This run uses the IHP SG13G2 PDK with a modified .lib file. The gates' delay, capacitance and power values were changed, so the results differ from those of the original IHP SG13G2. The other PDK files (.lef, .gds, wire RC) are unchanged.

### src/rtl/acog_wback_mt_if.sv
// Retire bundle from decode/execute into the multi-context write-back stage.
//   state_in, ctx_in, opcode_in          : pipeline state, retiring context, instruction
//   execute_in, d_is_zero_in, d_is_one_in: condition and D-operand status
//   save_c_in/save_z_in, flag_c_in/flag_z_in : flag commit strobes and values
//   save_pc_from_s_in, save_pc_from_pc_plus_1_in, call_in, ret_in : PC update requests
//   s_data_in                            : S operand (indirect jump target)
//   ctx_enable_in                        : per-context run mask for the scheduler
// master = driver (decoder side), slave = write-back stage.
interface acog_wback_mt_if #(
   parameter int unsigned NUM_CTX = 4
);
   localparam int unsigned CTX_W = (NUM_CTX > 1) ? $clog2(NUM_CTX) : 1;

   logic [1:0]         state_in;
   logic [CTX_W-1:0]   ctx_in;
   logic [31:0]        opcode_in;
   logic               execute_in;
   logic               d_is_zero_in;
   logic               d_is_one_in;
   logic               save_c_in;
   logic               save_z_in;
   logic               flag_c_in;
   logic               flag_z_in;
   logic               save_pc_from_s_in;
   logic               save_pc_from_pc_plus_1_in;
   logic               call_in;
   logic               ret_in;
   logic [31:0]        s_data_in;
   logic [NUM_CTX-1:0] ctx_enable_in;

   modport master (
      output state_in, ctx_in, opcode_in, execute_in, d_is_zero_in, d_is_one_in,
             save_c_in, save_z_in, flag_c_in, flag_z_in, save_pc_from_s_in,
             save_pc_from_pc_plus_1_in, call_in, ret_in, s_data_in, ctx_enable_in
   );

   modport slave (
      input  state_in, ctx_in, opcode_in, execute_in, d_is_zero_in, d_is_one_in,
             save_c_in, save_z_in, flag_c_in, flag_z_in, save_pc_from_s_in,
             save_pc_from_pc_plus_1_in, call_in, ret_in, s_data_in, ctx_enable_in
   );
endinterface

### src/rtl/acog_wback_mt.sv
// Multi-context write-back stage. Keeps PC, C/Z and a circular return stack per
// hardware context, commits them in the write-back state and picks the next
// context to fetch by round-robin over the enabled contexts.
//   clk_in, reset_in (sync, active-low)
//   wb            : retire bundle (acog_wback_mt_if.slave)
//   rd_ctx_in     : context shown on the combinational read port
//   pc_o, pc_plus_1_o, flag_c_o, flag_z_o : read port
//   next_ctx_o, idle_o : registered scheduler result
//   stack_ovf_o, stack_unf_o : sticky per-context stack overflow/underflow
module acog_wback_mt #(
   parameter int unsigned     PC_W        = 9,
   parameter int unsigned     NUM_CTX     = 4,
   parameter int unsigned     STACK_DEPTH = 4,
   parameter logic [PC_W-1:0] RESET_PC    = 9'h1F4,
   localparam int unsigned    CTX_W       = (NUM_CTX > 1) ? $clog2(NUM_CTX) : 1
) (
   input  logic               clk_in,
   input  logic               reset_in,
   acog_wback_mt_if.slave     wb,
   input  logic [CTX_W-1:0]   rd_ctx_in,
   output logic [PC_W-1:0]    pc_o,
   output logic [PC_W-1:0]    pc_plus_1_o,
   output logic               flag_c_o,
   output logic               flag_z_o,
   output logic [CTX_W-1:0]   next_ctx_o,
   output logic               idle_o,
   output logic [NUM_CTX-1:0] stack_ovf_o,
   output logic [NUM_CTX-1:0] stack_unf_o
);
   localparam logic [1:0] ST_WBACK = 2'd3;
   localparam int unsigned OP_I    = 22;
   localparam logic [5:0] I_DJNZ  = 6'b111001;
   localparam logic [5:0] I_TJNZ  = 6'b111010;
   localparam logic [5:0] I_TJZ   = 6'b111011;
   localparam int unsigned PTR_W  = (STACK_DEPTH > 1) ? $clog2(STACK_DEPTH) : 1;
   localparam int unsigned CNT_W  = $clog2(STACK_DEPTH + 1);
   localparam logic [PTR_W-1:0] PTR_LAST = PTR_W'(STACK_DEPTH - 1);
   localparam logic [CNT_W-1:0] CNT_FULL = CNT_W'(STACK_DEPTH);

   logic [PC_W-1:0]    pc_q [NUM_CTX];
   logic [PC_W-1:0]    pc_d [NUM_CTX];
   logic [PC_W-1:0]    stk_q [NUM_CTX][STACK_DEPTH];
   logic [PC_W-1:0]    stk_d [NUM_CTX][STACK_DEPTH];
   logic [PTR_W-1:0]   wptr_q [NUM_CTX];
   logic [PTR_W-1:0]   wptr_d [NUM_CTX];
   logic [CNT_W-1:0]   cnt_q [NUM_CTX];
   logic [CNT_W-1:0]   cnt_d [NUM_CTX];
   logic [NUM_CTX-1:0] c_q, c_d, z_q, z_d, ovf_q, ovf_d, unf_q, unf_d;
   logic [CTX_W-1:0]   next_ctx_q, next_ctx_d;
   logic               idle_q, idle_d;

   logic               wb_valid;
   logic [CTX_W-1:0]   cx;
   logic [PC_W-1:0]    p1, tgt, s_tgt;
   logic [PTR_W-1:0]   wptr_cur, wptr_prev, wptr_next;
   logic [CNT_W-1:0]   cnt_cur;
   logic [5:0]         op;
   logic               do_ret, do_call;
   logic [CTX_W-1:0]   sched_ctx;
   logic               sched_found;
   logic [31:0]        sched_idx;
   logic               rd_ok;

   // Out-of-range contexts are ignored, scheduler included.
   assign wb_valid  = (wb.state_in == ST_WBACK) && (32'(wb.ctx_in) < NUM_CTX);
   assign cx        = wb.ctx_in;
   assign p1        = pc_q[cx] + PC_W'(1);
   assign s_tgt     = wb.s_data_in[PC_W-1:0];
   assign tgt       = wb.opcode_in[OP_I] ? wb.opcode_in[PC_W-1:0] : s_tgt;
   assign op        = wb.opcode_in[31:26];
   assign wptr_cur  = wptr_q[cx];
   assign cnt_cur   = cnt_q[cx];
   // wptr points at the next free slot; the top entry sits one below it.
   assign wptr_prev = (wptr_cur == '0) ? PTR_LAST : wptr_cur - PTR_W'(1);
   assign wptr_next = (wptr_cur == PTR_LAST) ? '0 : wptr_cur + PTR_W'(1);
   assign do_ret    = wb.ret_in & wb.execute_in;
   assign do_call   = wb.call_in & wb.execute_in;

   // Round-robin: search c+1 .. c+NUM_CTX (the last candidate is c itself).
   always_comb begin
      sched_ctx   = wb.ctx_in;
      sched_found = 1'b0;
      sched_idx   = '0;
      for (int unsigned i = 1; i <= NUM_CTX; i++) begin
         sched_idx = (32'(wb.ctx_in) + i) % NUM_CTX;
         if (!sched_found && wb.ctx_enable_in[sched_idx]) begin
            sched_ctx   = CTX_W'(sched_idx);
            sched_found = 1'b1;
         end
      end
   end

   always_comb begin
      pc_d       = pc_q;
      stk_d      = stk_q;
      wptr_d     = wptr_q;
      cnt_d      = cnt_q;
      c_d        = c_q;
      z_d        = z_q;
      ovf_d      = ovf_q;
      unf_d      = unf_q;
      next_ctx_d = next_ctx_q;
      idle_d     = idle_q;
      if (wb_valid) begin
         if (wb.save_c_in) c_d[cx] = wb.flag_c_in;
         if (wb.save_z_in) z_d[cx] = wb.flag_z_in;

         if (do_ret) begin
            if (cnt_cur != '0) begin
               pc_d[cx]   = stk_q[cx][wptr_prev];
               wptr_d[cx] = wptr_prev;
               cnt_d[cx]  = cnt_cur - CNT_W'(1);
            end else begin
               pc_d[cx]  = p1;
               unf_d[cx] = 1'b1;
            end
         end else if (do_call) begin
            // A full stack overwrites its oldest entry.
            stk_d[cx][wptr_cur] = p1;
            wptr_d[cx]          = wptr_next;
            if (cnt_cur == CNT_FULL) ovf_d[cx] = 1'b1;
            else                     cnt_d[cx] = cnt_cur + CNT_W'(1);
            pc_d[cx] = tgt;
         end else if (op == I_DJNZ) begin
            pc_d[cx] = (wb.execute_in && !wb.d_is_one_in) ? s_tgt : p1;
         end else if (op == I_TJNZ) begin
            pc_d[cx] = (wb.execute_in && !wb.d_is_zero_in) ? s_tgt : p1;
         end else if (op == I_TJZ) begin
            pc_d[cx] = (wb.execute_in && wb.d_is_zero_in) ? s_tgt : p1;
         end else if (wb.save_pc_from_pc_plus_1_in) begin
            pc_d[cx] = p1;
         end else if (wb.save_pc_from_s_in) begin
            pc_d[cx] = tgt;
         end

         next_ctx_d = sched_ctx;
         idle_d     = !sched_found;
      end
   end

   always_ff @(posedge clk_in) begin
      if (!reset_in) begin
         for (int i = 0; i < NUM_CTX; i++) begin
            pc_q[i]   <= RESET_PC;
            wptr_q[i] <= '0;
            cnt_q[i]  <= '0;
         end
         c_q        <= '0;
         z_q        <= '0;
         ovf_q      <= '0;
         unf_q      <= '0;
         next_ctx_q <= '0;
         idle_q     <= 1'b0;
      end else begin
         pc_q       <= pc_d;
         wptr_q     <= wptr_d;
         cnt_q      <= cnt_d;
         c_q        <= c_d;
         z_q        <= z_d;
         ovf_q      <= ovf_d;
         unf_q      <= unf_d;
         next_ctx_q <= next_ctx_d;
         idle_q     <= idle_d;
      end
   end

   // Stack storage needs no reset value; only the count decides validity.
   always_ff @(posedge clk_in) begin
      if (reset_in) stk_q <= stk_d;
   end

   assign rd_ok       = 32'(rd_ctx_in) < NUM_CTX;
   assign pc_o        = rd_ok ? pc_q[rd_ctx_in] : '0;
   assign pc_plus_1_o = pc_o + PC_W'(1);
   assign flag_c_o    = rd_ok ? c_q[rd_ctx_in] : 1'b0;
   assign flag_z_o    = rd_ok ? z_q[rd_ctx_in] : 1'b0;
   assign next_ctx_o  = next_ctx_q;
   assign idle_o      = idle_q;
   assign stack_ovf_o = ovf_q;
   assign stack_unf_o = unf_q;
endmodule

### src/flat_wrapper.sv
// flat-port wrapper written by rule: the top's interface ports become plain ports
module acog_wback_mt_flat 
#(
   parameter int unsigned     PC_W        = 9,
   parameter int unsigned     NUM_CTX     = 4,
   parameter int unsigned     STACK_DEPTH = 4,
   parameter logic [PC_W-1:0] RESET_PC    = 9'h1F4,
   localparam int unsigned    CTX_W       = (NUM_CTX > 1) ? $clog2(NUM_CTX) : 1
)
  (clk_in, reset_in, rd_ctx_in, pc_o, pc_plus_1_o, flag_c_o, flag_z_o, next_ctx_o, idle_o, stack_ovf_o, stack_unf_o, wb_state_in, wb_ctx_in, wb_opcode_in, wb_execute_in, wb_d_is_zero_in, wb_d_is_one_in, wb_save_c_in, wb_save_z_in, wb_flag_c_in, wb_flag_z_in, wb_save_pc_from_s_in, wb_save_pc_from_pc_plus_1_in, wb_call_in, wb_ret_in, wb_s_data_in, wb_ctx_enable_in);
  acog_wback_mt_if #(.NUM_CTX(NUM_CTX)) wb_i ();
  input  logic clk_in;
  input  logic reset_in;
  input  logic [CTX_W-1:0] rd_ctx_in;
  output logic [PC_W-1:0] pc_o;
  output logic [PC_W-1:0] pc_plus_1_o;
  output logic flag_c_o;
  output logic flag_z_o;
  output logic [CTX_W-1:0] next_ctx_o;
  output logic idle_o;
  output logic [NUM_CTX-1:0] stack_ovf_o;
  output logic [NUM_CTX-1:0] stack_unf_o;
  input wire logic [$bits(wb_i.state_in)-1:0] wb_state_in;
  input wire logic [$bits(wb_i.ctx_in)-1:0] wb_ctx_in;
  input wire logic [$bits(wb_i.opcode_in)-1:0] wb_opcode_in;
  input wire logic [$bits(wb_i.execute_in)-1:0] wb_execute_in;
  input wire logic [$bits(wb_i.d_is_zero_in)-1:0] wb_d_is_zero_in;
  input wire logic [$bits(wb_i.d_is_one_in)-1:0] wb_d_is_one_in;
  input wire logic [$bits(wb_i.save_c_in)-1:0] wb_save_c_in;
  input wire logic [$bits(wb_i.save_z_in)-1:0] wb_save_z_in;
  input wire logic [$bits(wb_i.flag_c_in)-1:0] wb_flag_c_in;
  input wire logic [$bits(wb_i.flag_z_in)-1:0] wb_flag_z_in;
  input wire logic [$bits(wb_i.save_pc_from_s_in)-1:0] wb_save_pc_from_s_in;
  input wire logic [$bits(wb_i.save_pc_from_pc_plus_1_in)-1:0] wb_save_pc_from_pc_plus_1_in;
  input wire logic [$bits(wb_i.call_in)-1:0] wb_call_in;
  input wire logic [$bits(wb_i.ret_in)-1:0] wb_ret_in;
  input wire logic [$bits(wb_i.s_data_in)-1:0] wb_s_data_in;
  input wire logic [$bits(wb_i.ctx_enable_in)-1:0] wb_ctx_enable_in;
  assign wb_i.state_in = wb_state_in;
  assign wb_i.ctx_in = wb_ctx_in;
  assign wb_i.opcode_in = wb_opcode_in;
  assign wb_i.execute_in = wb_execute_in;
  assign wb_i.d_is_zero_in = wb_d_is_zero_in;
  assign wb_i.d_is_one_in = wb_d_is_one_in;
  assign wb_i.save_c_in = wb_save_c_in;
  assign wb_i.save_z_in = wb_save_z_in;
  assign wb_i.flag_c_in = wb_flag_c_in;
  assign wb_i.flag_z_in = wb_flag_z_in;
  assign wb_i.save_pc_from_s_in = wb_save_pc_from_s_in;
  assign wb_i.save_pc_from_pc_plus_1_in = wb_save_pc_from_pc_plus_1_in;
  assign wb_i.call_in = wb_call_in;
  assign wb_i.ret_in = wb_ret_in;
  assign wb_i.s_data_in = wb_s_data_in;
  assign wb_i.ctx_enable_in = wb_ctx_enable_in;
  acog_wback_mt #(.PC_W(PC_W), .NUM_CTX(NUM_CTX), .STACK_DEPTH(STACK_DEPTH), .RESET_PC(RESET_PC)) u_core (.clk_in(clk_in), .reset_in(reset_in), .wb(wb_i), .rd_ctx_in(rd_ctx_in), .pc_o(pc_o), .pc_plus_1_o(pc_plus_1_o), .flag_c_o(flag_c_o), .flag_z_o(flag_z_o), .next_ctx_o(next_ctx_o), .idle_o(idle_o), .stack_ovf_o(stack_ovf_o), .stack_unf_o(stack_unf_o));
endmodule
### config.mk
export PLATFORM = ihp-sg13g2
export DESIGN_NAME = acog_wback_mt_flat
export DESIGN_NICKNAME = d
export VERILOG_FILES = /design/src/rtl/acog_wback_mt_if.sv /design/src/rtl/acog_wback_mt.sv /design/src/flat_wrapper.sv
export SDC_FILE = /design/constraint.sdc
export NUM_CORES = 1
export LEC_CHECK = 0
export BUFFER_PORTS_ARGS = -buffer_cell sg13g2_buf_1
export CAP_MARGIN = 0
export CORE_MARGIN = 20
export CORE_UTILIZATION = 50
export DETAILED_ROUTE_END_ITERATION = 10
export GPL_TIMING_DRIVEN = 0
export LIB_FILES = /design/modified/sg13g2_stdcell_typ_1p20V_25C.lib
export PLACE_DENSITY = 0.7
export SLEW_MARGIN = 40
export SYNTH_ARGS = -nofsm -noshare
export SYNTH_HDL_FRONTEND = slang
export SYNTH_SLANG_ARGS = --single-unit
### constraint.sdc
create_clock -name clk_in -period 4.1 [get_ports clk_in]
set_input_delay 0.615 -clock clk_in [delete_from_list [all_inputs] [get_ports clk_in]]
set_output_delay 0.615 -clock clk_in [all_outputs]
set_load 0.03 [all_outputs]
### ihp-sg13g2_excerpts/config.mk
# Some lines of ihp-sg13g2/config.mk
# The design's config.mk overrides what is set with ?=.
export DONT_USE_CELLS += \
sg13g2_lgcp_1 \
sg13g2_sighold \
sg13g2_slgcp_1 \
sg13g2_dfrbp_2
export IO_PLACER_V ?= Metal2
export IO_PLACER_H ?= Metal3
export MIN_ROUTING_LAYER    ?= Metal2
export MAX_ROUTING_LAYER    ?= Metal5
### ihp-sg13g2_excerpts/tech.lef
# Some lines of ihp-sg13g2/lef/sg13g2_tech.lef
LAYER Metal2
  TYPE ROUTING ;
  DIRECTION VERTICAL ;
  PITCH 0.48 ;
  WIDTH 0.20 ;
END Metal2
LAYER Metal3
  TYPE ROUTING ;
  DIRECTION HORIZONTAL ;
  PITCH 0.42 ;
  WIDTH 0.20 ;
END Metal3
LAYER Metal4
  TYPE ROUTING ;
  DIRECTION VERTICAL ;
  PITCH 0.48 ;
  WIDTH 0.20 ;
END Metal4
LAYER Metal5
  TYPE ROUTING ;
  DIRECTION HORIZONTAL ;
  PITCH 0.42 ;
  WIDTH 0.20 ;
END Metal5
# Some lines of ihp-sg13g2/lef/sg13g2_stdcell.lef
SITE CoreSite
  CLASS CORE ;
  SIZE 0.48 BY 3.78 ;
END CoreSite
### ihp-sg13g2_excerpts/setRC.tcl
# Some lines of ihp-sg13g2/setRC.tcl
# kohm/um and pF/um, for estimates until the routed wires are extracted.
set_layer_rc -layer Metal2 -resistance 2.53519E-03 -capacitance 1.69121E-04
set_layer_rc -layer Metal3 -resistance 1.54329E-03 -capacitance 1.82832E-04
set_layer_rc -layer Metal4 -resistance 6.31424E-04 -capacitance 1.66454E-04
set_layer_rc -layer Metal5 -resistance 6.84051E-04 -capacitance 8.57431E-05
set_wire_rc -signal -resistance 2.07259E-03 -capacitance 1.73072E-04
set_wire_rc -clock -resistance 2.48603E-03 -capacitance 1.44812E-04
### ihp-sg13g2_excerpts/modified/cells.lib
/* modified .lib (not the original values) */
/* Excerpt of the modified library that the flow read. It holds, for a selection of cell families,
   the type with the most instances after synthesis of run 1. It also covers part of the worst setup
   path after synthesis of run 1. Delay tables are given for some arcs of that path, cut to the rows
   and columns near its slews and loads. Of an arc's conditions, only those that set its delay on
   the path are kept. Further tables are examples, with their first few index points only.
   Everything else is left out. */
/* /design/modified/sg13g2_stdcell_typ_1p20V_25C.lib (modified) */
library (sg13g2_stdcell_typ_1p20V_25C) {
  delay_model : table_lookup;
  capacitive_load_unit (1,pf);
  leakage_power_unit : "1pW";
  time_unit : "1ns";
  voltage_unit : "1V";
  input_threshold_pct_fall : 50;
  input_threshold_pct_rise : 50;
  nom_voltage : 1.2;
  output_threshold_pct_fall : 50;
  output_threshold_pct_rise : 50;
  slew_lower_threshold_pct_fall : 20;
  slew_lower_threshold_pct_rise : 20;
  slew_upper_threshold_pct_fall : 80;
  slew_upper_threshold_pct_rise : 80;
  power_lut_template (POWER_7x7ds1) {
    variable_1 : input_transition_time;
    variable_2 : total_output_net_capacitance;
  }
  lu_table_template (TIMING_DELAY_7x7ds1) {
    variable_1 : input_net_transition;
    variable_2 : total_output_net_capacitance;
  }
  power_lut_template (passive_POWER_7x1ds1) {
    variable_1 : input_transition_time;
  }
  cell (sg13g2_a21oi_1) {
    area : 9.072;
    cell_leakage_power : 59.528;
    pin (Y) {
      direction : "output";
      function : "!((A1*A2)+B1)";
      timing () {
        related_pin : "A1";
        timing_sense : negative_unate;
        timing_type : combinational;
        cell_rise (TIMING_DELAY_7x7ds1) {
          index_1 ("0.0186, 0.0966, 0.174");
          index_2 ("0.001, 0.0234, 0.039");
          values ( \
            "0.0426883, 0.16262, 0.24455", \
            "0.0661095, 0.192157, 0.274473", \
            "0.0789303, 0.216991, 0.300355" \
          );
        }
      }
    }
    pin (A1) {
      direction : "input";
      capacitance : 0.00394824;
      rise_capacitance : 0.00391156;
      fall_capacitance : 0.00398492;
    }
    pin (A2) {
      direction : "input";
      capacitance : 0.00399483;
      rise_capacitance : 0.00405552;
      fall_capacitance : 0.00393414;
    }
    pin (B1) {
      direction : "input";
      capacitance : 0.00377056;
      rise_capacitance : 0.00386293;
      fall_capacitance : 0.0036782;
    }
  }
  cell (sg13g2_and2_1) {
    area : 9.072;
    cell_leakage_power : 97.7031;
    pin (X) {
      direction : "output";
      function : "(A*B)";
    }
    pin (A) {
      direction : "input";
      capacitance : 0.00266969;
      rise_capacitance : 0.00267159;
      fall_capacitance : 0.00266778;
    }
    pin (B) {
      direction : "input";
      capacitance : 0.00266293;
      rise_capacitance : 0.00271897;
      fall_capacitance : 0.00260688;
    }
  }
  cell (sg13g2_and3_1) {
    area : 12.7008;
    pin (X) {
      direction : "output";
      function : "(A*B*C)";
      timing () {
        related_pin : "A";
        timing_sense : positive_unate;
        timing_type : combinational;
        cell_rise (TIMING_DELAY_7x7ds1) {
          index_1 ("0.0966, 0.174");
          index_2 ("0.001, 0.0234");
          values ( \
            "0.076671, 0.124625", \
            "0.0912549, 0.140176" \
          );
        }
      }
    }
    pin (A) {
      direction : "input";
      capacitance : 0.00266251;
      rise_capacitance : 0.00265503;
      fall_capacitance : 0.00266997;
    }
    pin (B) {
      direction : "input";
      capacitance : 0.00264013;
      rise_capacitance : 0.00268436;
      fall_capacitance : 0.0025959;
    }
    pin (C) {
      direction : "input";
      capacitance : 0.0026486;
      rise_capacitance : 0.00270544;
      fall_capacitance : 0.00259177;
    }
  }
  cell (sg13g2_buf_1) {
    area : 7.2576;
    cell_leakage_power : 113.627;
    pin (X) {
      direction : "output";
      function : "A";
    }
    pin (A) {
      direction : "input";
      capacitance : 0.00282924;
      rise_capacitance : 0.00286591;
      fall_capacitance : 0.00279256;
    }
  }
  cell (sg13g2_buf_2) {
    area : 9.072;
    pin (X) {
      direction : "output";
      function : "A";
      timing () {
        related_pin : "A";
        timing_sense : positive_unate;
        timing_type : combinational;
        cell_rise (TIMING_DELAY_7x7ds1) {
          index_1 ("0.0186, 0.0966");
          index_2 ("0.078, 0.1296, 0.216");
          values ( \
            "0.117277, 0.166923, 0.249997", \
            "0.143824, 0.193435, 0.276349" \
          );
        }
      }
    }
    pin (A) {
      direction : "input";
      capacitance : 0.00327407;
      rise_capacitance : 0.00332875;
      fall_capacitance : 0.0032194;
    }
  }
  cell (sg13g2_dfrbpq_1) {
    area : 48.9888;
    cell_leakage_power : 306.31;
    pin (Q) {
      direction : "output";
      function : "IQ";
      timing () {
        related_pin : "CLK";
        timing_sense : non_unate;
        timing_type : rising_edge;
        cell_rise (TIMING_DELAY_7x7ds1) {
          index_1 ("0.0186, 0.0966");
          index_2 ("0.001, 0.0234");
          values ( \
            "0.0984766, 0.13958", \
            "0.122146, 0.163612" \
          );
        }
      }
    }
    pin (CLK) {
      direction : "input";
      capacitance : 0.00382216;
      rise_capacitance : 0.0040977;
      fall_capacitance : 0.00350069;
      internal_power () {
        rise_power (passive_POWER_7x1ds1) {
          index_1 ("0.0186, 0.0966");
          values ( \
            "0.0150236, 0.0144983" \
          );
        }
      }
    }
    pin (D) {
      direction : "input";
      capacitance : 0.00195908;
      rise_capacitance : 0.00194515;
      fall_capacitance : 0.00197301;
    }
    pin (RESET_B) {
      direction : "input";
      capacitance : 0.00701959;
      rise_capacitance : 0.00703329;
      fall_capacitance : 0.00700816;
    }
    ff (IQ,IQN) {
      clear : "RESET_B'";
      clocked_on : "CLK";
      next_state : "D";
    }
  }
  cell (sg13g2_inv_1) {
    area : 5.4432;
    cell_leakage_power : 47.2524;
    pin (Y) {
      direction : "output";
      function : "!(A)";
      timing () {
        related_pin : "A";
        timing_sense : negative_unate;
        timing_type : combinational;
        cell_rise (TIMING_DELAY_7x7ds1) {
          index_1 ("0.0186, 0.0966");
          index_2 ("0.001, 0.0234");
          values ( \
            "0.0129558, 0.053485", \
            "0.025095, 0.0802488" \
          );
        }
      }
    }
    pin (A) {
      direction : "input";
      capacitance : 0.00358431;
      rise_capacitance : 0.003649;
      fall_capacitance : 0.00351964;
    }
  }
  cell (sg13g2_mux4_1) {
    area : 38.1024;
    cell_leakage_power : 330.132;
    pin (X) {
      direction : "output";
      function : "(A0*(!S0*!S1))+(A1*(S0*!S1))+(A2*(!S0*S1))+(A3*(S0*S1))";
      timing () {
        related_pin : "S0";
        timing_sense : positive_unate;
        timing_type : combinational;
        when : "(!A2 * A3 * S1)";
        cell_rise (TIMING_DELAY_7x7ds1) {
          index_1 ("0.0966, 0.174, 0.3294");
          index_2 ("0.039, 0.0648");
          values ( \
            "0.236228, 0.296402", \
            "0.261746, 0.321979", \
            "0.301288, 0.36186" \
          );
        }
      }
      internal_power () {
        related_pin : "S1";
        rise_power (POWER_7x7ds1) {
          index_1 ("0.0186, 0.0966, 0.174");
          index_2 ("0.001, 0.0234, 0.039");
          values ( \
            "0.00922122, 0.00959223, 0.0096489", \
            "0.00958504, 0.0100344, 0.0100639", \
            "0.00992226, 0.0102621, 0.0103514" \
          );
        }
      }
    }
    pin (A0) {
      direction : "input";
      capacitance : 0.0041736;
      rise_capacitance : 0.00423882;
      fall_capacitance : 0.00410838;
    }
    pin (A1) {
      direction : "input";
      capacitance : 0.00413961;
      rise_capacitance : 0.00420083;
      fall_capacitance : 0.00407841;
    }
    pin (A2) {
      direction : "input";
      capacitance : 0.00417158;
      rise_capacitance : 0.0042342;
      fall_capacitance : 0.00410895;
    }
    pin (A3) {
      direction : "input";
      capacitance : 0.00426422;
      rise_capacitance : 0.00432509;
      fall_capacitance : 0.00420333;
    }
    pin (S0) {
      direction : "input";
      capacitance : 0.0123732;
      rise_capacitance : 0.014746;
      fall_capacitance : 0.0100003;
    }
    pin (S1) {
      direction : "input";
      capacitance : 0.00752707;
      rise_capacitance : 0.00760995;
      fall_capacitance : 0.0074442;
    }
  }
  cell (sg13g2_nand2_1) {
    area : 7.2576;
    cell_leakage_power : 55.247;
    pin (Y) {
      direction : "output";
      function : "!(A*B)";
    }
    pin (A) {
      direction : "input";
      capacitance : 0.00294365;
      rise_capacitance : 0.00298619;
      fall_capacitance : 0.0029011;
    }
    pin (B) {
      direction : "input";
      capacitance : 0.00303768;
      rise_capacitance : 0.00315795;
      fall_capacitance : 0.0029174;
    }
  }
  cell (sg13g2_nand4_1) {
    area : 10.8864;
    pin (Y) {
      direction : "output";
      function : "!(A*B*C*D)";
      timing () {
        related_pin : "C";
        timing_sense : negative_unate;
        timing_type : combinational;
        cell_fall (TIMING_DELAY_7x7ds1) {
          index_1 ("0.0186, 0.0966, 0.174");
          index_2 ("0.001, 0.0234, 0.039");
          values ( \
            "0.0696869, 0.22626, 0.334066", \
            "0.0922592, 0.25265, 0.360823", \
            "0.108031, 0.27559, 0.384373" \
          );
        }
      }
    }
    pin (A) {
      direction : "input";
      capacitance : 0.00292845;
      rise_capacitance : 0.00296052;
      fall_capacitance : 0.00289637;
    }
    pin (B) {
      direction : "input";
      capacitance : 0.00307055;
      rise_capacitance : 0.00316912;
      fall_capacitance : 0.00297196;
    }
    pin (C) {
      direction : "input";
      capacitance : 0.00308965;
      rise_capacitance : 0.00320119;
      fall_capacitance : 0.00297811;
    }
    pin (D) {
      direction : "input";
      capacitance : 0.00305933;
      rise_capacitance : 0.0031837;
      fall_capacitance : 0.00293497;
    }
  }
  cell (sg13g2_nor2_1) {
    area : 7.2576;
    cell_leakage_power : 82.9235;
    pin (Y) {
      direction : "output";
      function : "!(A+B)";
      timing () {
        related_pin : "A";
        timing_sense : negative_unate;
        timing_type : combinational;
        cell_rise (TIMING_DELAY_7x7ds1) {
          index_1 ("0.0186, 0.0966, 0.174");
          index_2 ("0.001, 0.0234, 0.039");
          values ( \
            "0.0343973, 0.141792, 0.215411", \
            "0.0538007, 0.167313, 0.241179", \
            "0.0643438, 0.189581, 0.264389" \
          );
        }
      }
    }
    pin (A) {
      direction : "input";
      capacitance : 0.00340556;
      rise_capacitance : 0.00337364;
      fall_capacitance : 0.00343748;
    }
    pin (B) {
      direction : "input";
      capacitance : 0.00326935;
      rise_capacitance : 0.0033519;
      fall_capacitance : 0.00318678;
    }
  }
  cell (sg13g2_o21ai_1) {
    area : 9.072;
    cell_leakage_power : 111.443;
    pin (Y) {
      direction : "output";
      function : "!((A1+A2)*B1)";
      timing () {
        related_pin : "A1";
        timing_sense : negative_unate;
        timing_type : combinational;
        cell_rise (TIMING_DELAY_7x7ds1) {
          index_1 ("0.0186, 0.0966, 0.174");
          index_2 ("0.001, 0.0234, 0.039");
          values ( \
            "0.0474575, 0.158775, 0.234999", \
            "0.0676973, 0.181783, 0.258207", \
            "0.0808576, 0.201473, 0.278177" \
          );
        }
      }
      internal_power () {
        related_pin : "B1";
        rise_power (POWER_7x7ds1) {
          index_1 ("0.0186, 0.0966");
          index_2 ("0.001, 0.0234");
          values ( \
            "0.00283087, 0.00368933", \
            "0.0025745, 0.00329479" \
          );
        }
      }
    }
    pin (A1) {
      direction : "input";
      capacitance : 0.00377614;
      rise_capacitance : 0.00387988;
      fall_capacitance : 0.00367239;
    }
    pin (A2) {
      direction : "input";
      capacitance : 0.00374147;
      rise_capacitance : 0.00395084;
      fall_capacitance : 0.0035321;
    }
    pin (B1) {
      direction : "input";
      capacitance : 0.00359479;
      rise_capacitance : 0.00369557;
      fall_capacitance : 0.003494;
    }
  }
  cell (sg13g2_or2_1) {
    area : 9.072;
    cell_leakage_power : 57.4475;
    pin (X) {
      direction : "output";
      function : "(A+B)";
      timing () {
        related_pin : "A";
        timing_sense : positive_unate;
        timing_type : combinational;
        cell_rise (TIMING_DELAY_7x7ds1) {
          index_1 ("0.0186, 0.0966");
          index_2 ("0.001, 0.0234, 0.039");
          values ( \
            "0.0445297, 0.0966494, 0.130961", \
            "0.073889, 0.126422, 0.160776" \
          );
        }
      }
    }
    pin (A) {
      direction : "input";
      capacitance : 0.00360437;
      rise_capacitance : 0.00359058;
      fall_capacitance : 0.00361816;
    }
    pin (B) {
      direction : "input";
      capacitance : 0.0033538;
      rise_capacitance : 0.00342948;
      fall_capacitance : 0.00327809;
    }
  }
  cell (sg13g2_tiehi) {
    area : 7.2576;
    cell_leakage_power : 37.1623;
    pin (L_HI) {
      direction : "output";
      function : "1";
    }
  }
  cell (sg13g2_xnor2_1) {
    area : 14.5152;
    pin (Y) {
      direction : "output";
      function : "!(A^B)";
      timing () {
        related_pin : "B";
        timing_sense : non_unate;
        timing_type : combinational;
        cell_rise (TIMING_DELAY_7x7ds1) {
          index_1 ("0.0186, 0.0966, 0.174");
          index_2 ("0.0234, 0.039");
          values ( \
            "0.203637, 0.305363", \
            "0.244332, 0.346386", \
            "0.283062, 0.38621" \
          );
        }
      }
    }
    pin (A) {
      direction : "input";
      capacitance : 0.00584666;
      rise_capacitance : 0.00588118;
      fall_capacitance : 0.00581214;
    }
    pin (B) {
      direction : "input";
      capacitance : 0.00529184;
      rise_capacitance : 0.00531399;
      fall_capacitance : 0.00526969;
    }
  }
  cell (sg13g2_xor2_1) {
    area : 14.5152;
    cell_leakage_power : 103.498;
    pin (X) {
      direction : "output";
      function : "(A^B)";
    }
    pin (A) {
      direction : "input";
      capacitance : 0.00597508;
      rise_capacitance : 0.0060462;
      fall_capacitance : 0.00590396;
    }
    pin (B) {
      direction : "input";
      capacitance : 0.00534103;
      rise_capacitance : 0.00542544;
      fall_capacitance : 0.00525663;
    }
  }
}
# results with the modified .lib
* The excerpt's cells in the synthesized netlist of run 1
Cells by type:
- o21ai_1 | count 274, total area 2485.7 um^2
- nand2_1 | count 255, total area 1850.7 um^2
- dfrbpq_1 | count 219, total area 10728.5 um^2
- buf_1 | count 177, total area 1284.6 um^2
- a21oi_1 | count 131, total area 1188.4 um^2
- nor2_1 | count 103, total area 747.5 um^2
- mux4_1 | count 70, total area 2667.2 um^2
- and2_1 | count 36, total area 326.6 um^2
- buf_2 | count 36, total area 326.6 um^2
- nand4_1 | count 28, total area 304.8 um^2
- inv_1 | count 19, total area 103.4 um^2
- xor2_1 | count 18, total area 261.3 um^2
- xnor2_1 | count 16, total area 232.2 um^2
- and3_1 | count 14, total area 177.8 um^2
- or2_1 | count 7, total area 63.5 um^2
- tiehi | count 1, total area 7.3 um^2
- other types (21) | count 258, total area 3005.7 um^2
- all cells | count 1662, total area 25761.9 um^2

* Cell delays on the worst setup path before layout of run 1
No wires, ideal clock.
Start of the path: path kind input port to output port, input arrival 0.6150 ns
Arc by arc:
- buf_1 | pins A->X, edge in and out rise->rise, slew at the input 0.0000 ns, load 0.0181 pF, arc delay 0.0632 ns
- buf_2 | pins A->X, edge in and out rise->rise, slew at the input 0.0568 ns, load 0.1403 pF, arc delay 0.1902 ns
- mux4_1 | pins S0->X, edge in and out rise->rise, slew at the input 0.2022 ns, load 0.0417 pF, arc delay 0.2752 ns
- and3_1 | pins A->X, edge in and out rise->rise, slew at the input 0.1536 ns, load 0.0081 pF, arc delay 0.1029 ns
- and2_1 | pins B->X, edge in and out rise->rise, slew at the input 0.0344 ns, load 0.0081 pF, arc delay 0.0625 ns
- and2_1 | pins B->X, edge in and out rise->rise, slew at the input 0.0314 ns, load 0.0029 pF, arc delay 0.0515 ns
- buf_1 | pins A->X, edge in and out rise->rise, slew at the input 0.0191 ns, load 0.0150 pF, arc delay 0.0626 ns
- nand4_1 | pins C->Y, edge in and out rise->fall, slew at the input 0.0484 ns, load 0.0053 pF, arc delay 0.1084 ns
- xnor2_1 | pins B->Y, edge in and out fall->rise, slew at the input 0.1005 ns, load 0.0300 pF, arc delay 0.2895 ns
At the end point: data arrival time 1.8211 ns, required time 3.4850 ns, slack 1.6639 ns

# results with the modified .lib
==> reports/results.tsv, run 1 <==
metric	value	unit
synthCells	1662	
grt-busiest-layer	Metal2	
cts_resized	0	
worst_path_max_delay_cell	buf_1	
cp_cell_sequence	buf_8 -> buf_16 -> buf_1 -> buf_4 -> buf_1 -> buf_4 -> buf_1 -> buf_2 -> buf_1 -> nor2_1 -> buf_1 -> buf_1 -> buf_2 -> buf_1 -> buf_2 -> buf_1 -> a221oi_1 -> o21ai_1 -> nor2b_1	
status	finished clean	
yosysWarnings	1	
cts_setup_buffers	0	
ys_ff_latch	219	
cp-end-kind	flip-flop	
placed_cells	2081	
finalHoldViolations	0	
wl_metal3	32210	um
use_metal3	20.75	%
start_util	50.99	%
grt_max_degree	9	
crit_fanout	8	
routed_wl	81280	um
fin_worst_skew	0.01525	ns
critical_path_class	input pin to flip-flop	
grt_antenna_before_repair	0	
fin_nets	2203	
cts_tree	built	
ys_seq_area_share	41.64	%
peakVddDrop	4.014	mV
avgSynthCellArea	15.50	um^2
drc	0	
first_pass_iters	5	
routed-via-count	15060	
slew_headroom	75.89	%
grt_pass1_vias	14150	
insertedDiodeCount	0	
portBuffers	63	
final_common_cell	buf_1	
crit_family	buffers and inverters	
htreeDepth	2	
crit_end	u_core.pc_q[35]	
dieArea	71280	um^2
wl_metal4	12610	um
start_kind	input pin	
grt_pass1_wl	116100	um
leakagePower	955.8	nW
fin_ws	0.6223	ns
drv_fanout	0	
clock-root-buffer	buf_8	
worst_r2r_endpoint	u_core.pc_q[6]	
place_ws	0.4551	ns
drive_gt1_share	4.019	%
place_area	28800	um^2
clkTransAtPathRegs	0.02	ns
layout.cells.non_filler	2115	
fin_crit_sh	84.82	%
dp_hpwl	64080	um
setup-violations-final	0	
routabilityCongestion	0.6073	
n_tap_cell	0	
num_rows	59	
use_metal4	4.608	%
ys_dominant_reg_cell	dfrbpq_1	
power.total	0.007067	W
coreArea	50530	um^2
rsz0062_at_grt	no	
cap_violations	0	
cp.depth	19	
finalMaxSlewViolations	0	
r2r_cells	13	
syn_to_final_growth	17.37	%
ant_nets	0	
clock_latency	0.22	ns
wl_per_cell	38.43	um
fmax	0.2875	GHz
wl_metal2	35620	um
fin_area	30240	um^2
clock_path_buffers	3	
io_pins	118	
critPathArrivalTime	3.62	ns
r2r-start	u_core.pc_q[9]	
yosysUniqueCellTypes	37	
die_h	267.0	um
tns	0	ns
routed_via_density	7.122	
rrSetupSlack	2.09	ns
hold_class	flip-flop to flip-flop	
syn_area	25760	um^2
final_cell_mix	378 x buf_1, 274 x o21ai_1, 255 x nand2_1, 219 x dfrbpq_1, 219 x tiehi	
crit_path_start	wb_ctx_in[0]	
grt-ovfl-total	0	
grt_use_metal2	34.61	%
holdBufCountCts	0	
grt_usage	14.52	%
cts_buffers	33	
drt_iter0_drc	1560	
cpPeakStageDelay	0.32	ns
critPathBufInv	15	
die_w	267.0	um
critical_path_required	4.24	ns
finalCriticalPeriod	3.478	ns
worst_slew_pin_slew	0.6046	ns
critPathMostFrequentCell	buf_1	
cellPowerDensity	233.7	nW/um^2
clock-sinks	219	
## worst min path at each step
stage                                   end  cells after the start               from
after floorplan           u_core.stk_q[104]                      2  u_core.stk_q[104]
after global placement     u_core.stk_q[69]                      2   u_core.stk_q[69]
after detailed placement  u_core.stk_q[103]                      2  u_core.stk_q[103]
after CTS                  u_core.stk_q[40]                      2   u_core.stk_q[40]
after global routing      u_core.stk_q[111]                      2  u_core.stk_q[111]
final                      u_core.stk_q[14]                      2   u_core.stk_q[14]
## routing by layer
| metal | share of wire [%] | vias to the layer above |
|---|---|---|
| Metal4 | 16 | 114 |
| Metal3 | 40 | 1192 |
| Metal5 | 1.0 | - |
| Metal2 | 44 | 6959 |
| Metal1 | - | 6799 |
## Yosys cell counts (28+ instances only)
| cell type | instances | share of area [%] |
|---|---|---|
| a221oi_1 | 43 | 2.4 |
| nor2_1 | 103 | 2.9 |
| buf_1 | 177 | 5.0 |
| nand4_1 | 28 | 1.2 |
| mux4_1 | 70 | 10 |
| o21ai_1 | 274 | 9.6 |
| nor3_1 | 28 | 0.99 |
| buf_2 | 36 | 1.3 |
| nand3_1 | 60 | 2.1 |
| a21oi_1 | 131 | 4.6 |
| and2_1 | 36 | 1.3 |
| nand2_1 | 255 | 7.2 |
| dfrbpq_1 | 219 | 42 |
## worst register-to-register path, delay by kind of cell, from the launching register on
| kind | cells | stage delay [ns] |
|---|---|---|
| flops | 1 | 0.10 |
| xor+xnor | 1 | 0.21 |
| simple gates | 3 | 0.45 |
| compound gates | 3 | 0.39 |
| mux | 1 | 0.18 |
| buf+inv | 5 | 0.60 |
## area by class of cell
class                           instances  area, um^2
Inverter                               19       103.4
Multi-Input combinational cell       1201       13140
Timing Repair Buffer                  201        1459
Clock buffer                           34        1433
Fill cell                            2698       20290
Buffer                                222        1782
Tie cell                              219        1589
Sequential cell                       219       10730
## state kept, by name, summed over array words and instances, names as in the netlist
name / count
u_core.stk_q: 144
u_core.pc_q: 36
u_core.cnt_q: 12
u_core.wptr_q: 8
u_core.c_q: 4
u_core.stack_ovf_o: 4
u_core.stack_unf_o: 4
u_core.z_q: 4
u_core.next_ctx_o: 2
u_core.idle_o: 1
## report_power, final
part	total, W	switching, W	internal, W
Combinational	0.000755	0.000466	0.000288
Clock	0.00224	0.000772	0.00147
Sequential	0.00407	0.0000308	0.00404
## per-stage QoR
stage	hold WS [ns]	utilization, %
finish	0.1897	59.84
floorplan	0.1771	-
detailed placement	0.1855	57.01
global placement	0.1826	55.02
global route	0.1956	59.84
CTS	0.1891	59.84
## cell families after synthesis
family / after synthesis / synth area share (%)
compound gates: 489 / 18.57
xor+xnor: 34 / 1.916
other cells: 1 / 0.02817
flops: 219 / 41.64
buf+inv: 241 / 7.318
simple gates: 594 / 19.19
mux: 84 / 11.34
Note: power is estimated with default switching activity, not from simulation.
==> inputs of run 2 (changes only) <==
--- a/config.mk
+++ b/config.mk
@@ -5,6 +5,7 @@
 export SDC_FILE = /design/constraint.sdc
 export NUM_CORES = 1
 export LEC_CHECK = 0
+export ABC_AREA = 1
 export BUFFER_PORTS_ARGS = -buffer_cell sg13g2_buf_1
 export CAP_MARGIN = 0
 export CORE_MARGIN = 20
@@ -12,7 +13,7 @@
 export DETAILED_ROUTE_END_ITERATION = 10
 export GPL_TIMING_DRIVEN = 0
 export LIB_FILES = /design/modified/sg13g2_stdcell_typ_1p20V_25C.lib
-export PLACE_DENSITY = 0.7
+export PLACE_DENSITY = 0.69
 export SLEW_MARGIN = 40
 export SYNTH_ARGS = -nofsm -noshare
 export SYNTH_HDL_FRONTEND = slang
==> constraint.sdc (replaced) <==
create_clock -name clk_in -period 3.5 [get_ports clk_in]
set_input_delay 0.525 -clock clk_in [delete_from_list [all_inputs] [get_ports clk_in]]
set_output_delay 0.525 -clock clk_in [all_outputs]
set_load 0.03 [all_outputs]
# results with the modified .lib
==> reports/results.tsv, run 2 <==
metric	value	unit	change
fin_nets	2624		was 2203
die_w	269.0	um	was 267.0 um
cpPeakStageDelay	0.25	ns	was 0.32 ns
clkTransAtPathRegs	0.02	ns	about the same
io_pins	118		unchanged
tns	0	ns	unchanged
htreeDepth	2		unchanged
clock-sinks	219		unchanged
critPathBufInv	14		was 15
ys_ff_latch	219		unchanged
cap_violations	0		unchanged
yosys-top-cells-area	dfrbpq_1 41%, o21ai_1 13%, nand2_1 11%		was dfrbpq_1 42%, mux4_1 10%, o21ai_1 9.6%
die_h	269.0	um	was 267.0 um
ant_nets	0		unchanged
dp_hpwl	67760	um	was 64080 um
ys_seq_area_share	40.92	%	was 41.64%
grt_antenna_before_repair	0		unchanged
peakVddDrop	3.876	mV	was 4.014 mV
start_kind	input pin		unchanged
finalHoldViolations	0		unchanged
routed_via_density	6.595		was 7.122
yosysUniqueCellTypes	35		was 37
grt_pass1_wl	120400	um	was 116100 um
cts_buffers	33		unchanged
insertedDiodeCount	0		unchanged
yosysTopAreaCellShare	40.92	%	was 41.64%
status	finished clean		unchanged
yosysWarnings	1		unchanged
crit_path_start	wb_ctx_in[0]		unchanged
n_tap_cell	0		unchanged
finalCriticalPeriod	3.274	ns	
wl_per_cell	32.83	um	was 38.43 um
critical_path_class	input pin to flip-flop		unchanged
start_util	51.46	%	was 50.99%
grt_max_degree	9		unchanged
critPathMostFrequentCell	buf_1		unchanged
fmax	0.3054	GHz	
avgSynthCellArea	12.77	um^2	was 15.50 um^2
num_rows	59		unchanged
hold_class	flip-flop to flip-flop		unchanged
holdCritStartpoint	u_core.stack_ovf_o[2]		was u_core.stk_q[14]
rrSetupSlack	1.52	ns	was 2.09 ns
drive_gt1_share	4.338	%	was 4.019%
fin_crit_sh	93.54	%	
r2r-start	u_core.pc_q[0]		was u_core.pc_q[9]
drc	0		unchanged
portBuffers	72		was 63
critical_path_required	3.62	ns	was 4.24 ns
worst_slew_pin_slew	0.4569	ns	was 0.6046 ns
yosys.area.top_type	dfrbpq_1		unchanged
holdWs	0.1911	ns	was 0.1897 ns
final_cell_mix	388 x buf_1, 388 x nand2_1, 384 x o21ai_1, 232 x a21oi_1		was 378 x buf_1, 274 x o21ai_1, 255 x nand2_1, 219 x dfrbpq_1, 219 x tiehi
drv_fanout	0		unchanged
dieArea	72360	um^2	was 71280 um^2
holdBufCountCts	0		unchanged
final_util	60.66	%	was 59.84%
routabilityCongestion	0.6211		was 0.6073
routed-via-count	16720		was 15060
synthCells	2053		was 1662
grt-ovfl-total	0		unchanged
setup-violations-final	0		unchanged
clock_latency	0.22	ns	about the same
clock_path_buffers	3		unchanged
crit_family	buffers and inverters		unchanged
routed_wl	83250	um	was 81280 um
worst_path_max_delay_cell	buf_1		unchanged
rsz0062_at_grt	no		unchanged
cts_tree	built		unchanged
fin_worst_skew	0.01262	ns	was 0.01525 ns
syn_to_final_growth	17.89	%	was 17.37%
critPathArrivalTime	3.40	ns	was 3.62 ns
top_register	u_core.stk_q		unchanged
first_pass_iters	5		unchanged
synth.top_cells.by_count	388 x nand2_1, 384 x o21ai_1, 232 x a21oi_1		was 274 x o21ai_1, 255 x nand2_1, 219 x dfrbpq_1
slew_headroom	81.78	%	was 75.89%
drt_iter0_drc	1647		was 1560
coreArea	50960	um^2	was 50530 um^2
cp_cell_sequence	buf_1 -> buf_8 -> buf_1 -> nand2_2 -> buf_4 -> buf_1 -> inv_1 -> buf_1 -> buf_1 -> buf_2 -> buf_1 -> buf_1 -> buf_1 -> buf_1 -> buf_1 -> a22oi_1 -> a21oi_1 -> nor4_1 -> nor2_1 -> a221oi_1 -> a221oi_1		was buf_8 -> buf_16 -> buf_1 -> buf_4 -> buf_1 -> buf_4 -> buf_1 -> buf_2 -> buf_1 -> nor2_1 -> buf_1 -> buf_1 -> buf_2 -> buf_1 -> buf_2 -> buf_1 -> a221oi_1 -> o21ai_1 -> nor2b_1
grt_pass1_vias	15630		was 14150
cts_setup_buffers	0		unchanged
grt_usage	14.70	%	was 14.52%
cp-end-kind	flip-flop		unchanged
clock-root-buffer	buf_8		unchanged
yosysMostFrequentCell	nand2_1		was o21ai_1
biggestRegsByFlops	u_core.stk_q x144, u_core.pc_q x36, u_core.cnt_q x12		unchanged
syn_area	26220	um^2	was 25760 um^2
leakagePower	925.9	nW	was 955.8 nW
finalMaxSlewViolations	0		unchanged
ys_dominant_reg_cell	dfrbpq_1		unchanged
cellPowerDensity	273.2	nW/um^2	was 233.7 nW/um^2
largest_register_ffs	144		unchanged
crit_fanout	8		unchanged
cts_resized	0		unchanged
==> run 2: routing by layer <==
metal	wire, um	vias up	track usage (%)	part of all wire, %
Metal2	38200	7716	36.17	46
Metal4	10370	33	2.915	12
Metal5	271	-	0	0.33
Metal1	-	7835	-	-
Metal3	34420	1140	21.60	41
==> run 2: cells by family (layout without fill, tap and decap cells) <==
kind of cell / Yosys count / count (layout) / share of synthesized area (%)
DFF: 219 / 219 / 40.92
AOI/OAI and AO/OA: 757 / 757 / 27.62
buffers and inverters: 347 / 612 / 9.205
other: 1 / 219 / 0.02768
and+or+nand+nor: 716 / 716 / 21.46
xor gates and xnor gates: 10 / 10 / 0.5537
muxes: 3 / 3 / 0.2076
==> run 2: through the flow <==
step / power, W / cells / setup slack [ns] / instance area, um^2
after detailed placement: 0.005826 / 2502 / 0.07368 / 29480
after CTS: 0.008418 / 2536 / 0.3079 / 30910
after floorplan: 0.005480 / 2271 / 1.114 / 27800
after global routing: 0.008612 / 2536 / 0.1019 / 30910
final: 0.008444 / 2536 / 0.2261 / 30910
after global placement: 0.005755 / 2343 / 0.7277 / 28320
==> run 2: final cells by class <==
class | instances | area [um^2]
sequential | 219 | 10730
multi-input combinational | 1486 | 13070
clock buffer | 34 | 1433
fill | 2897 | 20040
timing repair buffer | 231 | 1677
tie | 219 | 1589
buffer | 176 | 1453
inverter | 171 | 959.8
==> run 2: tightest hold or removal path: cells and delay by family (launching register included) <==
kind / cells / cell delay, ns
AOI/OAI and AO/OA: 1 / 0.04
DFF: 1 / 0.11
and+or+nand+nor: 1 / 0.02
==> run 2: final timing paths <==
path                            cells after the start                    end
worst max-delay path                               21         u_core.pc_q[1]
worst min-delay path                                2  u_core.stack_ovf_o[2]
worst max register to register                     23        u_core.pc_q[17]
worst min register to register                      2  u_core.stack_ovf_o[2]
==> run 2: where the power goes <==
part	switching (W)	internal (W)	total [W]
clock	0.000895	0.00172	0.00261
combinational	0.000692	0.000333	0.00102
sequential	0.0000501	0.00476	0.00481
==> inputs of run 3 (changes only) <==
--- a/config.mk
+++ b/config.mk
@@ -9,11 +9,12 @@
 export BUFFER_PORTS_ARGS = -buffer_cell sg13g2_buf_1
 export CAP_MARGIN = 0
 export CORE_MARGIN = 20
-export CORE_UTILIZATION = 50
+export CORE_UTILIZATION = 45
+export CTS_BUF_LIST = sg13g2_buf_2 sg13g2_buf_4 sg13g2_buf_8
+export CTS_CLUSTER_DIAMETER = 40
 export DETAILED_ROUTE_END_ITERATION = 10
 export GPL_TIMING_DRIVEN = 0
 export LIB_FILES = /design/modified/sg13g2_stdcell_typ_1p20V_25C.lib
-export PLACE_DENSITY = 0.69
 export SLEW_MARGIN = 40
 export SYNTH_ARGS = -nofsm -noshare
 export SYNTH_HDL_FRONTEND = slang
# results with the modified .lib
==> reports/results.tsv, run 3 (synthesis results as in run 2) <==
metric	value	unit	change
finalMaxSlewViolations	0		unchanged
top_register	u_core.stk_q		unchanged
tns	0	ns	unchanged
dp_hpwl	68250	um	was 67760 um
leakagePower	1160	nW	was 925.9 nW
status	finished clean		unchanged
cts_setup_buffers	0		unchanged
coreArea	57380	um^2	was 50960 um^2
start_util	45.69	%	was 51.46%
die_h	281.4	um	was 269.0 um
dieArea	79180	um^2	was 72360 um^2
finalCriticalPeriod	3.293	ns	was 3.274 ns
drv_fanout	0		unchanged
start_kind	input pin		unchanged
routabilityCongestion	0.6478		was 0.6211
crit_fanout	8		unchanged
final_cell_mix	388 x buf_1, 388 x nand2_1, 384 x o21ai_1, 232 x a21oi_1		unchanged
cap_violations	0		unchanged
power.total	0.009179	W	was 0.008444 W
grt_antenna_before_repair	0		unchanged
grt_pass1_vias	15720		was 15630
cts_tree	built		unchanged
insertedDiodeCount	0		unchanged
setup-violations-final	0		unchanged
num_rows	63		was 59
drc	0		unchanged
hold_class	flip-flop to flip-flop		unchanged
clock_path_buffers	3		unchanged
slew_headroom	80.99	%	was 81.78%
clkTransAtPathRegs	0.02	ns	about the same
portBuffers	72		unchanged
wl_metal4	10450	um	was 10370 um
cellPowerDensity	290.8	nW/um^2	was 273.2 nW/um^2
io_pins	118		unchanged
drive_gt1_share	6.715	%	was 4.338%
routed_wl	84380	um	was 83250 um
die_w	281.4	um	was 269.0 um
biggestRegsByFlops	u_core.stk_q x144, u_core.pc_q x36, u_core.cnt_q x12		unchanged
hold_depth	2		unchanged
wl_metal2	38790	um	was 38200 um
cts_buffers	60		was 33
critical_path_class	input pin to flip-flop		unchanged
htreeDepth	3		was 2
critPathArrivalTime	3.41	ns	was 3.40 ns
routed-via-count	16840		was 16720
largest_register_ffs	144		unchanged
clock-root-buffer	buf_8		unchanged
fillers	3431		was 2897
fin_nets	2651		was 2624
r2r_cells	23		unchanged
clock_latency	0.22	ns	about the same
syn_to_final_growth	20.38	%	was 17.89%
routed_via_density	6.462		was 6.595
finalHoldViolations	0		unchanged
ant_nets	0		unchanged
worst_slew_pin_slew	0.4767	ns	was 0.4569 ns
holdBufCountCts	0		unchanged
rsz0062_at_grt	no		unchanged
clock-sinks	219		unchanged
seq_area	10730	um^2	unchanged
grt_pass1_wl	121300	um	was 120400 um
drt_iter0_drc	1441		was 1647
fin_worst_skew	0.01617	ns	was 0.01262 ns
critical_path_required	3.61	ns	was 3.62 ns
fin_crit_sh	94.10	%	was 93.54%
multi_input_area	13070	um^2	unchanged
cts_resized	0		unchanged
wl_metal3	34700	um	was 34420 um
grt-ovfl-total	0		unchanged
n_tap_cell	0		unchanged
first_pass_iters	5		unchanged
grt_max_degree	9		unchanged
cp-end-kind	flip-flop		unchanged
wl_per_cell	32.38	um	was 32.83 um
peakVddDrop	16.60	mV	was 3.876 mV
fmax	0.3036	GHz	was 0.3054 GHz
grt_usage	13.54	%	was 14.70%
## run 3: path summary, 6_finish.rpt
path	startpoint	endpoint	slack (ns)
worst max-delay path	wb_ctx_in[0]	u_core.pc_q[28]	0.21
worst min-delay path	u_core.cnt_q[8]	u_core.cnt_q[8]	0.19
worst max register to register	u_core.pc_q[0]	u_core.pc_q[35]	1.49
worst min register to register	u_core.cnt_q[8]	u_core.cnt_q[8]	0.19
## run 3: power breakdown
| group | internal [W] | switching (W) | total, W |
|---|---|---|---|
| Combinational | 0.000333 | 0.000691 | 0.00102 |
| Clock | 0.00225 | 0.00110 | 0.00335 |
| Sequential | 0.00475 | 0.0000487 | 0.00480 |
## run 3: layout make-up
cell class,instances,area share [%]
repair buffers,231,5.312
clock inverters,24,0.6266
tie cells,219,5.036
clock buffers,80,5.978
flip-flops and latches,219,33.99
multi-input cells,1486,41.41
inverters,171,3.041
plain buffers,176,4.604
## run 3: layer usage
| metal | vias to the layer above | GRT usage (%) | part of all wire [%] |
|---|---|---|---|
| Metal2 | 7711 | 33.36 | 46 |
| Metal3 | 1162 | 19.88 | 41 |
| Metal1 | 7933 | - | - |
| Metal4 | 33 | 2.483 | 12 |
| Metal5 | - | 0.1717 | 0.53 |
## run 3: worst max-delay path: stages
cell and delay, ns:
buf_1 0.08, buf_8 0.06, buf_1 0.14, nand2_2 0.09, buf_4 0.08, buf_1 0.17
inv_1 0.13, buf_1 0.11, buf_1 0.20, buf_2 0.11, buf_1 0.15, buf_1 0.15
buf_1 0.23, buf_1 0.14, buf_1 0.21, a22oi_1 0.12, a21oi_1 0.17, nor4_1 0.11
nor2_1 0.16, a221oi_1 0.11, a221oi_1 0.15
## run 3: through the flow
stage / util [%] / worst slack (ns) / cells / hold WS, ns / area, um^2
6_report: 55.01 / 0.2065 / 2606 / 0.1924 / 31560
4_1_cts: 55.01 / 0.2766 / 2606 / 0.1928 / 31560
2_1_floorplan: - / 1.114 / 2271 / 0.1800 / 27800
5_1_grt: 55.01 / 0.08225 / 2606 / 0.1978 / 31560
3_5_place_dp: 51.37 / 0.05460 / 2502 / 0.1889 / 29480
3_3_place_gp: 49.36 / 0.7472 / 2343 / 0.1867 / 28320
